===== src/rtl/apb_sample_fifo_pkg.sv =====
// Shared register map, bit positions and FSM encoding for the APB sample FIFO.
package apb_sample_fifo_pkg;

   localparam logic [7:0] ADDR_DATA   = 8'h00;
   localparam logic [7:0] ADDR_STATUS = 8'h04;
   localparam logic [7:0] ADDR_COUNT  = 8'h08;
   localparam logic [7:0] ADDR_CTRL   = 8'h0C;

   localparam int STAT_EMPTY = 0;
   localparam int STAT_FULL  = 1;
   localparam int STAT_OVF   = 2;

   localparam int CTRL_FLUSH   = 0;
   localparam int CTRL_CLR_OVF = 1;

   typedef enum logic [1:0] {
      ST_IDLE = 2'd0,
      ST_WAIT = 2'd1,
      ST_RESP = 2'd2
   } state_e;

endpackage


===== src/rtl/sample_fifo_core.sv =====
// Synchronous FIFO: push, pop, flush, fill count; head word is read through a register.
module sample_fifo_core #(
   parameter  int DEPTH  = 8,
   parameter  int DATA_W = 32,
   localparam int PTR_W  = $clog2(DEPTH),
   localparam int CNT_W  = PTR_W + 1
) (
   input  logic              clk_i,
   input  logic              rst_i,
   input  logic              push_i,
   input  logic              pop_i,
   input  logic              flush_i,
   input  logic [DATA_W-1:0] wdata_i,
   output logic [DATA_W-1:0] head_o,
   output logic [CNT_W-1:0]  count_o,
   output logic              full_o,
   output logic              empty_o
);

   logic [DATA_W-1:0] mem_q [DEPTH];
   logic [DATA_W-1:0] head_q;
   logic [PTR_W-1:0]  wr_ptr_q, wr_ptr_d;
   logic [PTR_W-1:0]  rd_ptr_q, rd_ptr_d;
   logic [CNT_W-1:0]  count_q, count_d;
   logic              do_push, do_pop;

   assign full_o  = (count_q == CNT_W'(DEPTH));
   assign empty_o = (count_q == '0);
   assign do_push = push_i && !full_o && !flush_i;
   assign do_pop  = pop_i && !empty_o && !flush_i;

   always_comb begin
      wr_ptr_d = wr_ptr_q;
      rd_ptr_d = rd_ptr_q;
      count_d  = count_q;
      if (flush_i) begin
         wr_ptr_d = '0;
         rd_ptr_d = '0;
         count_d  = '0;
      end else begin
         if (do_push) wr_ptr_d = wr_ptr_q + 1'b1;
         if (do_pop)  rd_ptr_d = rd_ptr_q + 1'b1;
         count_d = count_q + CNT_W'(do_push) - CNT_W'(do_pop);
      end
   end

   always_ff @(posedge clk_i or posedge rst_i) begin
      if (rst_i) begin
         wr_ptr_q <= '0;
         rd_ptr_q <= '0;
         count_q  <= '0;
      end else begin
         wr_ptr_q <= wr_ptr_d;
         rd_ptr_q <= rd_ptr_d;
         count_q  <= count_d;
      end
   end

   // Storage has no reset so it maps onto RAM; the head is re-read every cycle.
   always_ff @(posedge clk_i) begin
      if (do_push) mem_q[wr_ptr_q] <= wdata_i;
      head_q <= mem_q[rd_ptr_q];
   end

   assign head_o  = head_q;
   assign count_o = count_q;

endmodule


===== src/rtl/apb_sample_fifo.sv =====
// APB target buffering sampler writes in a FIFO; DATA/STATUS/COUNT/CTRL registers, one wait state.
module apb_sample_fifo
   import apb_sample_fifo_pkg::*;
#(
   parameter int DEPTH  = 8,
   parameter int DATA_W = 32,
   parameter int ADDR_W = 8,
   parameter int THRESH = 4
) (
   input  logic                     pclk_i,
   input  logic                     preset_i,
   input  logic                     psel_i,
   input  logic                     penable_i,
   input  logic                     pwrite_i,
   input  logic [ADDR_W-1:0]        paddr_i,
   input  logic [DATA_W-1:0]        pwdata_i,
   output logic [DATA_W-1:0]        prdata_o,
   output logic                     pready_o,
   output logic                     pslverr_o,
   output logic [$clog2(DEPTH):0]   count_o,
   output logic                     irq_o
);

   localparam int CNT_W = $clog2(DEPTH) + 1;

   state_e            state_q, state_d;
   logic [ADDR_W-1:0] addr_q;
   logic              write_q;
   logic [DATA_W-1:0] wdata_q;
   logic [DATA_W-1:0] prdata_q, rdata_d;
   logic              pslverr_q, err_d;
   logic              ovf_q;

   logic [DATA_W-1:0] fifo_head;
   logic [CNT_W-1:0]  fifo_count;
   logic              fifo_full, fifo_empty;
   logic              is_data, is_status, is_count, is_ctrl;
   logic              resp, data_wr, push, pop, ctrl_wr, flush;

   assign is_data   = (addr_q == ADDR_W'(ADDR_DATA));
   assign is_status = (addr_q == ADDR_W'(ADDR_STATUS));
   assign is_count  = (addr_q == ADDR_W'(ADDR_COUNT));
   assign is_ctrl   = (addr_q == ADDR_W'(ADDR_CTRL));

   // Response is decided during WAIT; FIFO state cannot change before RESP commits.
   always_comb begin
      err_d   = 1'b1;
      rdata_d = '0;
      if (is_data) begin
         if (write_q) begin
            err_d = fifo_full;
         end else begin
            err_d = fifo_empty;
            if (!fifo_empty) rdata_d = fifo_head;
         end
      end else if (is_status) begin
         err_d = write_q;
         if (!write_q) begin
            rdata_d[STAT_EMPTY] = fifo_empty;
            rdata_d[STAT_FULL]  = fifo_full;
            rdata_d[STAT_OVF]   = ovf_q;
         end
      end else if (is_count) begin
         err_d = write_q;
         if (!write_q) rdata_d = DATA_W'(fifo_count);
      end else if (is_ctrl) begin
         err_d = 1'b0;
      end
   end

   always_comb begin
      state_d = state_q;
      case (state_q)
         ST_IDLE: if (psel_i && !penable_i) state_d = ST_WAIT;
         ST_WAIT: state_d = ST_RESP;
         ST_RESP: state_d = ST_IDLE;
         default: state_d = ST_IDLE;
      endcase
   end

   assign resp    = (state_q == ST_RESP);
   assign data_wr = resp && write_q && is_data;
   assign push    = data_wr && !pslverr_q;
   assign pop     = resp && !write_q && is_data && !pslverr_q;
   assign ctrl_wr = resp && write_q && is_ctrl && !pslverr_q;
   assign flush   = ctrl_wr && wdata_q[CTRL_FLUSH];

   always_ff @(posedge pclk_i or posedge preset_i) begin
      if (preset_i) begin
         state_q   <= ST_IDLE;
         addr_q    <= '0;
         write_q   <= 1'b0;
         wdata_q   <= '0;
         prdata_q  <= '0;
         pslverr_q <= 1'b0;
         ovf_q     <= 1'b0;
      end else begin
         state_q <= state_d;
         if (state_q == ST_IDLE && psel_i && !penable_i) begin
            addr_q  <= paddr_i;
            write_q <= pwrite_i;
            wdata_q <= pwdata_i;
         end
         if (state_q == ST_WAIT) begin
            prdata_q  <= rdata_d;
            pslverr_q <= err_d;
         end else begin
            prdata_q  <= '0;
            pslverr_q <= 1'b0;
         end
         // The only error on a DATA write is a full FIFO, which is what overflow records.
         if (data_wr && pslverr_q)
            ovf_q <= 1'b1;
         else if (ctrl_wr && wdata_q[CTRL_CLR_OVF])
            ovf_q <= 1'b0;
      end
   end

   sample_fifo_core #(
      .DEPTH  (DEPTH),
      .DATA_W (DATA_W)
   ) u_core (
      .clk_i   (pclk_i),
      .rst_i   (preset_i),
      .push_i  (push),
      .pop_i   (pop),
      .flush_i (flush),
      .wdata_i (wdata_q),
      .head_o  (fifo_head),
      .count_o (fifo_count),
      .full_o  (fifo_full),
      .empty_o (fifo_empty)
   );

   assign prdata_o  = prdata_q;
   assign pready_o  = resp;
   assign pslverr_o = pslverr_q;
   assign count_o   = fifo_count;
   assign irq_o     = (fifo_count >= CNT_W'(THRESH));

endmodule


===== config.mk =====
export PLATFORM = ihp-sg13g2
export DESIGN_NAME = apb_sample_fifo
export DESIGN_NICKNAME = d
export VERILOG_FILES = /design/src/rtl/apb_sample_fifo_pkg.sv /design/src/rtl/sample_fifo_core.sv /design/src/rtl/apb_sample_fifo.sv
export SDC_FILE = /design/constraint.sdc
export NUM_CORES = 1
export LEC_CHECK = 0
export ABC_AREA = 1
export BUFFER_PORTS_ARGS = -buffer_cell sg13g2_buf_2
export CORE_MARGIN = 22
export CORE_UTILIZATION = 30
export CTS_BUF_LIST = sg13g2_buf_4 sg13g2_buf_8
export CTS_CLUSTER_DIAMETER = 40
export CTS_CLUSTER_SIZE = 6
export DETAILED_ROUTE_END_ITERATION = 16
export HOLD_SLACK_MARGIN = 0.12
export PLACE_DENSITY = 0.54
export SYNTH_ARGS = -nofsm -noshare
export SYNTH_HDL_FRONTEND = slang
export SYNTH_SLANG_ARGS = --single-unit
export TNS_END_PERCENT = 10

===== constraint.sdc =====
create_clock -name pclk_i -period 2.1 [get_ports pclk_i]
set_clock_uncertainty 0.2 [all_clocks]
set_input_delay 0.42 -clock pclk_i [delete_from_list [all_inputs] [get_ports pclk_i]]
set_output_delay 0.42 -clock pclk_i [all_outputs]
set_load 0.02 [all_outputs]

======== Word level (Yosys, flattened, before mapping) ========
Memory sizes are Yosys's and may differ from the RTL's. A register that Yosys moved wholly into a read port is not among the register bits.
Index checks and enable logic that the tools add are counted.
storage, ports and cells
  logic and storage cells ................. 79
  RAM bits ................................ 256
  output and inout bits ................... 39
  memories kept ........................... 1
  bits in registers ....................... 87
memory list
  memory        depth  width  rd ports  clocked after memory_dff  write ports  line                    RTL
  u_core.mem_q  8      32     1         1                         1            sample_fifo_core.sv:20  logic [DATA_W-1:0] mem_q [DEPTH];
cells by class
  add/subtract/negate cells ............... 4
  reduce and logical (&&, ||, !) cells .... 30
  order comparisons ....................... 1
  equal/unequal tests ..................... 7
  multiplexer cells ....................... 26
operators with widths
  operator                                                            count
  2-to-1 mux 32 bit                                                   4
  2-to-1 mux 29 bit                                                   1
  logical AND 1 bit                                                   18
  2-to-1 mux 3 bit                                                    6
  == test 8 x 4 -> 1 bit (second input constant)                      2
  2-to-1 mux 4 bit                                                    3
  2-to-1 mux 1 bit                                                    10
  == test 8 x 3 -> 1 bit (second input constant)                      1
  zero test 8 bit                                                     1
  adder 3 x 1 -> 3 bit (second input constant)                        2
  zero test 1 bit                                                     6
  nonzero test 2 bit                                                  3
  adder 4 x 1 -> 4 bit                                                1
  == test 4 bit (second input constant)                               1
  greater-or-equal comparator 4 x 3 -> 1 bit (second input constant)  1
  zero test 4 bit                                                     1
  one-hot mux 2 bit (2 select lines)                                  1
  subtractor 4 x 1 -> 4 bit                                           1
  == test 2 x 1 -> 1 bit (second input constant)                      1
  == test 2 bit (second input constant)                               1
  zero test 2 bit                                                     1
  2-to-1 mux 2 bit                                                    1
  != test 2 bit (second input constant)                               1

======== Depth between registers and ports, before layout ========
Gate-level depths: netlist of the first run.
  word-level depth ........................ 10
  mapped depth ............................ 12

======== Modules after synthesis ========
A second synthesis of the first run with hierarchy kept.
second synthesis, totals
  cell total of the unflattened synthesis .. 1728
  area total of the unflattened synthesis .. 31292.6 um^2
by module, submodules not included
  module            area each (um^2)  times used  sequential area each (um^2)  cells each
  sample_fifo_core  25589.9           1           14598.7                      1472
  apb_sample_fifo   5702.7            1           3772.1                       256

======== Worst setup path before layout of the first run ========
OpenSTA, ideal clock, no wires.
  path kind ............................... reg2reg
  from .................................... reg u_core.count_q[2] (netlist: u_core.count_o[2])
  to ...................................... mem u_core.mem_q[7][23]
  arrival ................................. 1.163 ns
  slack ................................... 0.609 ns
  cell stages (with the launch flop) ...... 10
  required time ........................... 1.772 ns
  path through ............................ dfrbpq_1 buf_2 nor4_1 inv_1 nand3_1 nand3b_1 buf_2 buf_4 nand2_1 o21ai_1
between the ends
  cells in the longest elaborated chain, start to end .. 6
ends and longest elaborated chain
  element                                 line                    RTL
  start, declared                         sample_fifo_core.sv:24  logic [CNT_W-1:0] count_q, count_d;
  start signal, assigned                  sample_fifo_core.sv:55  count_q <= count_d;
  == test 4 bit                           sample_fifo_core.sv:27  assign full_o = (count_q == CNT_W'(DEPTH));
  zero test 1 bit                         sample_fifo_core.sv:29  assign do_push = push_i && !full_o && !flush_i;
  logical AND 1 bit (2 in a row)          sample_fifo_core.sv:29
  2-to-1 mux 1 bit                        sample_fifo_core.sv:61  if (do_push) mem_q[wr_ptr_q] <= wdata_i;
  2-to-1 mux 1 bit (not written as such)  sample_fifo_core.sv:61
  end, declared                           sample_fifo_core.sv:20
No other way between the ends.

======== Final worst setup path of the first run ========
  from .................................... reg addr_q[7]
  to ...................................... mem u_core.mem_q[5][9]
between the ends
  cells in the longest elaborated chain, start to end .. 8
  elaborated cells on any way between the ends .. 12
  classes of those cells .................. eq/ne (1); mux (2); reduce/logical (9)
ends and longest elaborated chain
  element                                     line                    RTL
  start, declared                             apb_sample_fifo.sv:27   logic [ADDR_W-1:0] addr_q;
  start signal, assigned                      apb_sample_fifo.sv:100  addr_q <= paddr_i;
  == test 8 x 4 -> 1 bit                      apb_sample_fifo.sv:43   assign is_ctrl = (addr_q == ADDR_W'(ADDR_CTRL));
  logical AND 1 bit (2 in a row)              apb_sample_fifo.sv:85   assign ctrl_wr = resp && write_q && is_ctrl && !pslverr_q;
  logical AND 1 bit                           apb_sample_fifo.sv:86   assign flush = ctrl_wr && wdata_q[CTRL_FLUSH];
  zero test 1 bit                             sample_fifo_core.sv:29
  logical AND 1 bit (*)                       sample_fifo_core.sv:29
  2-to-1 mux 1 bit (*)                        sample_fifo_core.sv:61
  2-to-1 mux 1 bit (not written as such) (*)  sample_fifo_core.sv:61
Every way passes the cells marked *; elsewhere a longest branch is shown, timed or not.

==> results of run 1 <==
## flip-flops by register name, indices dropped and copies added, names as in the netlist
signal,count
state_q,2
write_q,1
prdata_o,32
u_core.count_o,4
u_core.head_o,32
u_core.wr_ptr_q,3
u_core.mem_q,256
wdata_q,32
u_core.rd_ptr_q,3
ovf_q,1
addr_q,8
pslverr_o,1
## logic make-up (layout without fill, tap and decap cells)
logic type                Yosys count  after routing  synth area share (%)
buffers and inverters             279           1002                  7.25
and+or+nand+nor                   584            584                  15.9
AOI/OAI and AO/OA                 507            507                  15.3
muxes                               8              8                 0.481
xor gates and xnor gates            3              3                 0.144
DFF                               375            375                  60.9
other                               1            288                0.0241
## worst reg2reg max path: stages, from the launching register on
cell	delay, ns
dfrbpq_1	0.19
nor2_2	0.09
nand2_2	0.07
nor2_2	0.07
nand2_2	0.10
nor4_2	0.27
nand3_1	0.26
buf_1	0.21
buf_1	0.20
o21ai_1	0.13
## where the power goes
part	internal (uW)	switching, uW
clock network	4360	2370
registers	9870	47.1
logic	313	470
## final cells by class
type                            count  area, um2  area share, %
Clock buffer                      123       2900           6.83
Tie cell                          288       2090           4.92
Inverter                          158        867           2.04
Clock inverter                     43        283          0.666
Multi-Input combinational cell   1102       9600           22.6
Sequential cell                   375      18400           43.2
Timing Repair Buffer              678       8380           19.7
## routing by layer
metal / vias up / wire length (um) / GRT usage, %
Metal2: 6617 / 35100 / 16.1
Metal3: 208 / 29900 / 11.0
Metal5: - / 0 / 0
Metal4: 0 / 1180 / 0
Metal1: 7773 / - / -
## layout by cell type (no fill, tap or decap)
cell type and count:
dfrbpq_1 375, a21oi_1 156, buf_8 126, nor2_2 5, nor2b_1 31, nor4_2 1, inv_1 178, nand3_1 61
nor4_1 1, inv_2 19, dlygate4sd3_1 343, o21ai_1 346, buf_2 110, xor2_1 1, nand2_2 2, nor3_2 1
tiehi 288, nor2b_2 1, buf_1 213, nor3_1 35, a22oi_1 5, buf_4 8, inv_4 4, buf_16 1
xnor2_1 2, nand4_1 3, mux2_1 8, nand2_1 279, nand2b_1 91, nand3b_1 18, nor2_1 55
## per-stage QoR
| step | setup TNS, ns | utilization (%) | power [uW] |
|---|---|---|---|
| 3_5_place_dp | 0 | 33.9 | 10600 |
| 5_1_grt | -0.000510 | 42.7 | 17900 |
| 3_3_place_gp | 0 | 33.9 | 10600 |
| 6_report | 0 | 42.7 | 17400 |
| 2_1_floorplan | 0 | - | 10300 |
| 4_1_cts | 0 | 42.7 | 17500 |
## timing repair
| item | in CTS | in global routing |
|---|---|---|
| resized for setup | 0 | 4 |
| hold endpoints to repair | 315 | 0 |
| setup endpoints to repair | 0 | 32 |
| hold buffers | 343 | 0 |
| setup buffers | 0 | 1 |
## worst paths after layout
path	start	to	slack (ns)	cells past startpoint
worst max-delay path	addr_q[7]	u_core.mem_q[5][9]	0.17	9
worst min-delay path	u_core.mem_q[5][4]	u_core.mem_q[5][4]	0.11	2
worst max register to register	addr_q[7]	u_core.mem_q[5][9]	0.17	9
worst min register to register	u_core.mem_q[5][4]	u_core.mem_q[5][4]	0.11	2
max in group asynchronous	preset_i	prdata_o[2]	1.04	4
min in group asynchronous	preset_i	addr_q[1]	0.22	2
==> metrics.csv, run 1 <==
metric;value;unit
placed_area;33700;um2
stdcell_area;42500;um2
dpl.hpwl;45500;um
grt_start_max_net_pins;17;
clock.fmax;519;MHz
worst_pin_slew;0.371;ns
die_w;361;um
avgSynthCellArea;17.2;um2
hold_slack;0.114;ns
ys_types;28;
crit_chain;nor2_2 -> nand2_2 -> nor2_2 -> nand2_2 -> nor4_2 -> nand3_1 -> buf_1 -> buf_1 -> o21ai_1;
period_share;91.8;%
io_pins;84;
synth_commonest_cells;375 x dfrbpq_1, 346 x o21ai_1, 279 x nand2_1;
nets;2747;
grt_pass1_wl;104000;um
final_layout_size_suffix_gt1_share;10.0;%
peakVddDrop;0.0109;V
first_iter_violations;576;
grt_pass1_vias;15400;
cp_top_family;simple AND/OR/NAND/NOR gates;
drv_cap;0;
synth_cells;1757;
cp.required;2.12;ns
synth-seq-cells;375;
ys_top_cells_by_area;dfrbpq_1 61%, o21ai_1 10%, nand2_1 6.7%, a21oi_1 4.7%, inv_1 2.8%;
arrival;1.94;ns
max-slew-margin-rel;85.2;%
coreArea;99400;um2
vias;14600;
violations;max-fanout violations;
post_drt_wl_per_cell;23.9;um
grt_overflow;0;
max_stage_delay;0.27;ns
end_kind;flip-flop;
clk_latency;0.36;ns
cts.sinks;375;
die_area;130000;um2
cp_max_fo;8;
numCtsBuffers;99;
ys_seq_area_share;60.9;%
via_per_inst;5.28;
cts_tree;built;
htreeDepth;4;
start_kind;flip-flop;
cts_buffer_depth;3;
drt-total-wl;66300;um
track_usage;6.66;%
final.setup.worst_slack;0.173;ns
drv_fanout;1;
layout_min_cycle_time;1.93;ns
hold_violations;0;
finalMaxSlewViolations;0;
rows;83;
synthMostInstantiatedCell;dfrbpq_1;
die_h;361;um
dpl_worst_slack;0.0930;ns
first_pass_iters;5;
synth_ff_type;dfrbpq_1;
path_clk_slew;0.03;ns
synth_largest_area_cell;dfrbpq_1;
power_density;410;nW/um2
cp_num_buf_inv;2;
start_util;30.3;%
gp_congestion;0.493;
drc_errors;0;
slowest_stage;nor4_2;
postRouteAntennaNets;0;
hold_path.class;flip-flop to flip-flop;
finalSetupViolCount;0;
status;finished, violations left;
place_inst;2257;
antenna_found_initial;0;
ys_warn_count;1;
layoutNonFillerInstCount;2767;
cts_root_buf;buf_8;
grt_setup_unrepaired;yes;
n_antenna_cell;0;
p_leak;3.82;uW
fillers;6107;
n_tap_cell;0;
yosysTopAreaCellShare;60.9;%
syn2layout_area_growth;40.9;%
critical_path_class;flip-flop to flip-flop;
io_buffer_count;83;
netlist_area;30200;um2
No activity file was read; power rests on OpenSTA's default activity.
==> inputs of run 2 (changes only) <==
--- a/config.mk
+++ b/config.mk
@@ -6,15 +6,15 @@
 export NUM_CORES = 1
 export LEC_CHECK = 0
 export ABC_AREA = 1
-export BUFFER_PORTS_ARGS = -buffer_cell sg13g2_buf_2
 export CORE_MARGIN = 22
 export CORE_UTILIZATION = 30
 export CTS_BUF_LIST = sg13g2_buf_4 sg13g2_buf_8
 export CTS_CLUSTER_DIAMETER = 40
 export CTS_CLUSTER_SIZE = 6
 export DETAILED_ROUTE_END_ITERATION = 16
+export DONT_BUFFER_PORTS = 1
 export HOLD_SLACK_MARGIN = 0.12
-export PLACE_DENSITY = 0.54
+export PLACE_DENSITY = 0.53
 export SYNTH_ARGS = -nofsm -noshare
 export SYNTH_HDL_FRONTEND = slang
 export SYNTH_SLANG_ARGS = --single-unit
==> run 2 against run 1 <==
The flow still finishes with violations (max-fanout violations). Cell area shrank 1.7%. Worst setup slack improved by 0.032 ns. Total power barely moved. Worst hold slack gained 0.0025 ns. Clock-buffer cell count rose by 1. Core utilization down 0.72 points. Die area did not move. Critical path type unchanged.
==> metrics.csv, run 2 (synthesized netlist as in run 1, its figures left out) <==
metric;value;unit
die_w;361;um
cts_buffer_depth;3;
final_common_cell;dfrbpq_1;
die_h;361;um
setup.worst_path.start;state_q[1];
totalPowerFinal;17400;uW
grt_pass1_vias;14800;
period_share;90.3;%
io_pins;84;
drt-total-wl;64700;um
cts.sinks;375;
numCtsBuffers;100;
drc_errors;0;
cp_max_fo;8;
worst_pin_slew;0.303;ns
start_util;30.3;%
n_tap_cell;0;
cpMostUsedCell;nor2_1;
finalMaxSlewViolations;0;
r2r-end;prdata_o[14];
track_usage;6.49;%
cts_root_buf;buf_8;
clock.fmax;528;MHz
syn2layout_area_growth;38.5;%
cp.required;2.12;ns
antenna_found_initial;0;
grt_pass1_wl;101000;um
start_kind;flip-flop;
arrival;1.92;ns
worstReg2RegStart;state_q[1];
htreeDepth;4;
end_kind;flip-flop;
first_pass_iters;4;
p_leak;3.85;uW
final_cell_mix;375 x dfrbpq_1, 346 x o21ai_1, 344 x dlygate4sd3_1;
drv_fanout;1;
cp_num_buf_inv;4;
gp_congestion;0.491;
largest_reg_flops;256;
clk_latency;0.36;ns
peakVddDrop;0.00642;V
whs_path_depth;2;
grt_setup_unrepaired;no;
r2r_slack;0.20;ns
dpl.hpwl;45300;um
worstRegToRegCells;8;
cts_resized;0;
setup_tns;0;ns
final_layout_size_suffix_gt1_share;7.10;%
power_density;417;nW/um2
drv_cap;0;
grt_overflow;0;
slowest_stage;dlygate4sd3_1;
dr_wl_metal3;29400;um
cp_top_family;buffers and inverters;
crit_chain;dlygate4sd3_1 -> nor2_1 -> inv_1 -> nor2_1 -> nand2_1 -> buf_4 -> nor3_1 -> buf_1;
wl_metal2;34600;um
hold_violations;0;
fillers;6170;
grt_start_max_net_pins;17;
max_stage_delay;0.39;ns
hold-path-endpoint;u_core.mem_q[2][2];
rows;83;
violations;max-fanout violations;
min_from;u_core.mem_q[2][2];
post_drt_wl_per_cell;24.1;um
hold_path.class;flip-flop to flip-flop;
final.setup.worst_slack;0.205;ns
dpl_worst_slack;0.174;ns
cts_tree;built;
via_per_inst;5.23;
n_antenna_cell;0;
max-slew-margin-rel;87.9;%
io_buffer_count;0;
max_flop_register;u_core.mem_q;
postRouteAntennaNets;0;
status;finished, violations left;
layout_min_cycle_time;1.90;ns
die_area;130000;um2
vias;14100;
finalSetupViolCount;0;
hold_slack;0.117;ns
path_clk_slew;0.03;ns
critical_path_class;flip-flop to flip-flop;
first_iter_violations;529;
nets;2674;
coreArea;99400;um2
wl_metal4;719;um
[run 2: final cells by class]
class | instances | area (um2) | area share, %
flip-flops and latches | 375 | 18400 | 44.0
multi-input cells | 1102 | 9600 | 23.0
repair buffers | 604 | 7660 | 18.3
clock buffers | 124 | 2920 | 7.00
tie cells | 288 | 2090 | 5.00
inverters | 158 | 867 | 2.08
clock inverters | 38 | 263 | 0.630
[run 2: report_power, final]
part	total, uW	switching, uW	internal [uW]
Sequential	9910	40.5	9870
Combinational	756	464	291
Clock	6770	2370	4390
Total	17400	2870	14600
[run 2: what timing repair did]
action,4_1_cts,5_1_grt
hold buffers,344,0
endpoints found under the setup margin,0,2
setup buffers,0,1
hold endpoints to repair,318,0
[run 2: per-stage QoR]
| step | cells | utilization [%] | instance area (um2) |
|---|---|---|---|
| 6_report | 2689 | 42.0 | 41800 |
| 2_1_floorplan | 2044 | - | 32200 |
| 4_1_cts | 2688 | 42.0 | 41800 |
| 3_5_place_dp | 2182 | 33.2 | 33000 |
| 5_1_grt | 2689 | 42.0 | 41800 |
| 3_3_place_gp | 2181 | 33.2 | 32900 |
[run 2: how the worst max path moves through the flow]
stage	end	slack (ns)	cells past startpoint
6_report	prdata_o[14]	0.20	8
2_1_floorplan	addr_q[0]	0.51	1
5_1_grt	prdata_o[14]	0.03	8
3_3_place_gp	u_core.mem_q[6][4]	0.24	12
3_5_place_dp	u_core.mem_q[6][20]	0.17	11
4_1_cts	prdata_o[14]	0.15	8
[run 2: tightest hold or removal path, delay by kind of cell (launching register included)]
family / cells / cell delay (ns)
compound gates: 1 / 0.04
simple gates: 1 / 0.05
flops: 1 / 0.19
[run 2: metal layers]
layer | vias to the layer above | track usage, % | part of all wire, %
Metal1 | 7619 | - | -
Metal2 | 6319 | 15.6 | 53
Metal3 | 124 | 10.8 | 45
Metal4 | 0 | 0 | 1.1
Metal5 | - | 0 | 0
==> inputs of run 3 (changes only) <==
==> constraint.sdc (replaced) <==
create_clock -name pclk_i -period 2.1 [get_ports pclk_i]
set_clock_uncertainty 0.2 [all_clocks]
set_input_delay 0.21 -clock pclk_i [delete_from_list [all_inputs] [get_ports pclk_i]]
set_output_delay 0.21 -clock pclk_i [all_outputs]
set_load 0.02 [all_outputs]
==> run 3 against run 2 <==
The run still ends with max-fanout violations unresolved. First-iteration DRC count up 2.6%. Core utilization grew 0.65 points. Largest cell class unchanged. Via count is 1.6% higher. Critical path type is now input port to flip-flop. Highest routed layer is now Metal5.
==> metrics.csv, run 3 (synthesized netlist as in run 1, its figures left out) <==
metric;value;unit
vias;14300;
post_drt_wl_per_cell;24.0;um
setup.worst_path.start;psel_i;
max-slew-margin-rel;87.7;%
layout_min_cycle_time;2.04;ns
cts_buffer_depth;3;
worst_pin_slew;0.308;ns
gp_congestion;0.495;
nets;2708;
n_antenna_cell;0;
grt_pass1_wl;103000;um
grt_setup_unrepaired;no;
dpl.hpwl;45200;um
path_clk_slew;0.03;ns
grt_start_max_net_pins;17;
cp.required;2.13;ns
drc_errors;0;
hold_violations;0;
start_kind;input port;
track_usage;6.61;%
largest_reg_flops;256;
layoutNonFillerInstCount;2728;
end_kind;flip-flop;
cts_tree;built;
die_w;361;um
drt-total-wl;65500;um
grt_pass1_vias;15100;
antenna_found_initial;0;
p_leak;3.84;uW
max_flop_register;u_core.mem_q;
critical_path_class;input port to flip-flop;
finalSetupViolCount;0;
cts_setup_buffers;0;
first_pass_iters;5;
hold_path.class;flip-flop to flip-flop;
postRouteAntennaNets;0;
io_buffer_count;0;
start_util;30.3;%
min_from;u_core.mem_q[0][4];
via_per_inst;5.24;
numCtsBuffers;101;
coreArea;99400;um2
first_iter_violations;543;
die_h;361;um
period_share;97.0;%
cp_max_fo;8;
finalMaxSlewViolations;0;
grt_overflow;0;
final_layout_size_suffix_gt1_share;7.44;%
power_density;415;nW/um2
arrival;2.07;ns
final_cell_mix;378 x dlygate4sd3_1, 375 x dfrbpq_1, 346 x o21ai_1;
clk_latency;0.36;ns
status;finished, violations left;
rows;83;
drv_fanout;1;
n_tap_cell;0;
clock.fmax;491;MHz
worstReg2RegStart;state_q[0];
violations;max-fanout violations;
final_common_cell;dlygate4sd3_1;
place_inst;2182;
die_area;130000;um2
peakVddDrop;0.0130;V
htreeDepth;4;
io_pins;84;
setup_tns;0;ns
syn2layout_area_growth;40.7;%
drv_cap;0;
cts_root_buf;buf_8;
cts.sinks;375;
-- run 3: final timing paths --
| kind | end | cells after the start | slack [ns] |
|---|---|---|---|
| max in group asynchronous | u_core.count_o[3] | 5 | 0.86 |
| worst max-delay path | wdata_q[27] | 9 | 0.06 |
| min in group asynchronous | addr_q[2] | 2 | 0.27 |
| worst min-delay path | u_core.mem_q[0][4] | 2 | 0.11 |
| worst min register to register | u_core.mem_q[0][4] | 2 | 0.11 |
| worst max register to register | wdata_q[27] | 8 | 0.11 |
-- run 3: timing repair --
| item | CTS | global route |
|---|---|---|
| gates resized for setup | 0 | 4 |
| endpoints found under the setup margin | 0 | 35 |
| hold endpoints to repair | 347 | 3 |
| hold buffers | 377 | 1 |
-- run 3: final cells by class --
class                   count  area [um2]
flip-flops and latches    375       18400
clock inverters            42         296
fillers                  6086       57000
repair buffers            637        8220
tie cells                 288        2090
inverters                 158         867
clock buffers             126        2970
multi-input cells        1102        9610
-- run 3: routing by layer --
layer	wire length (um)	vias to the layer above	share of wire, %	track usage, %
Metal1	-	7709	-	-
Metal2	34700	6398	53	15.8
Metal3	29700	182	45	11.0
Metal4	1060	4	1.6	0.0614
Metal5	23	-	0.035	0
-- run 3: worst max-delay path: stages --
cell	delay, ns
dlygate4sd3_1	0.35
nor2b_1	0.13
nand2_2	0.13
buf_1	0.17
buf_1	0.18
nor2_1	0.07
dlygate4sd3_1	0.38
a21oi_1	0.04
dlygate4sd3_1	0.40
-- run 3: metrics by stage --
step                cell area (um2)  hold WS, ns  setup slack (ns)  util, %  total power [uW]
finish                        42400        0.108            0.0628     42.7             17600
global route                  42400        0.130           0.00973     42.7             18100
CTS                           42400        0.120            0.0370     42.7             17700
detailed placement            33000       0.0485             0.176     33.2             10600
global placement              33000       0.0498             0.233     33.2             10600
floorplan                     32200       0.0447             0.609        -             10300
-- run 3: report_power, final --
| part | internal (uW) | switching (uW) | total, uW |
|---|---|---|---|
| clock network | 4470 | 2390 | 6860 |
| registers | 9870 | 42.5 | 9910 |
| logic | 351 | 477 | 828 |
| total | 14700 | 2910 | 17600 |
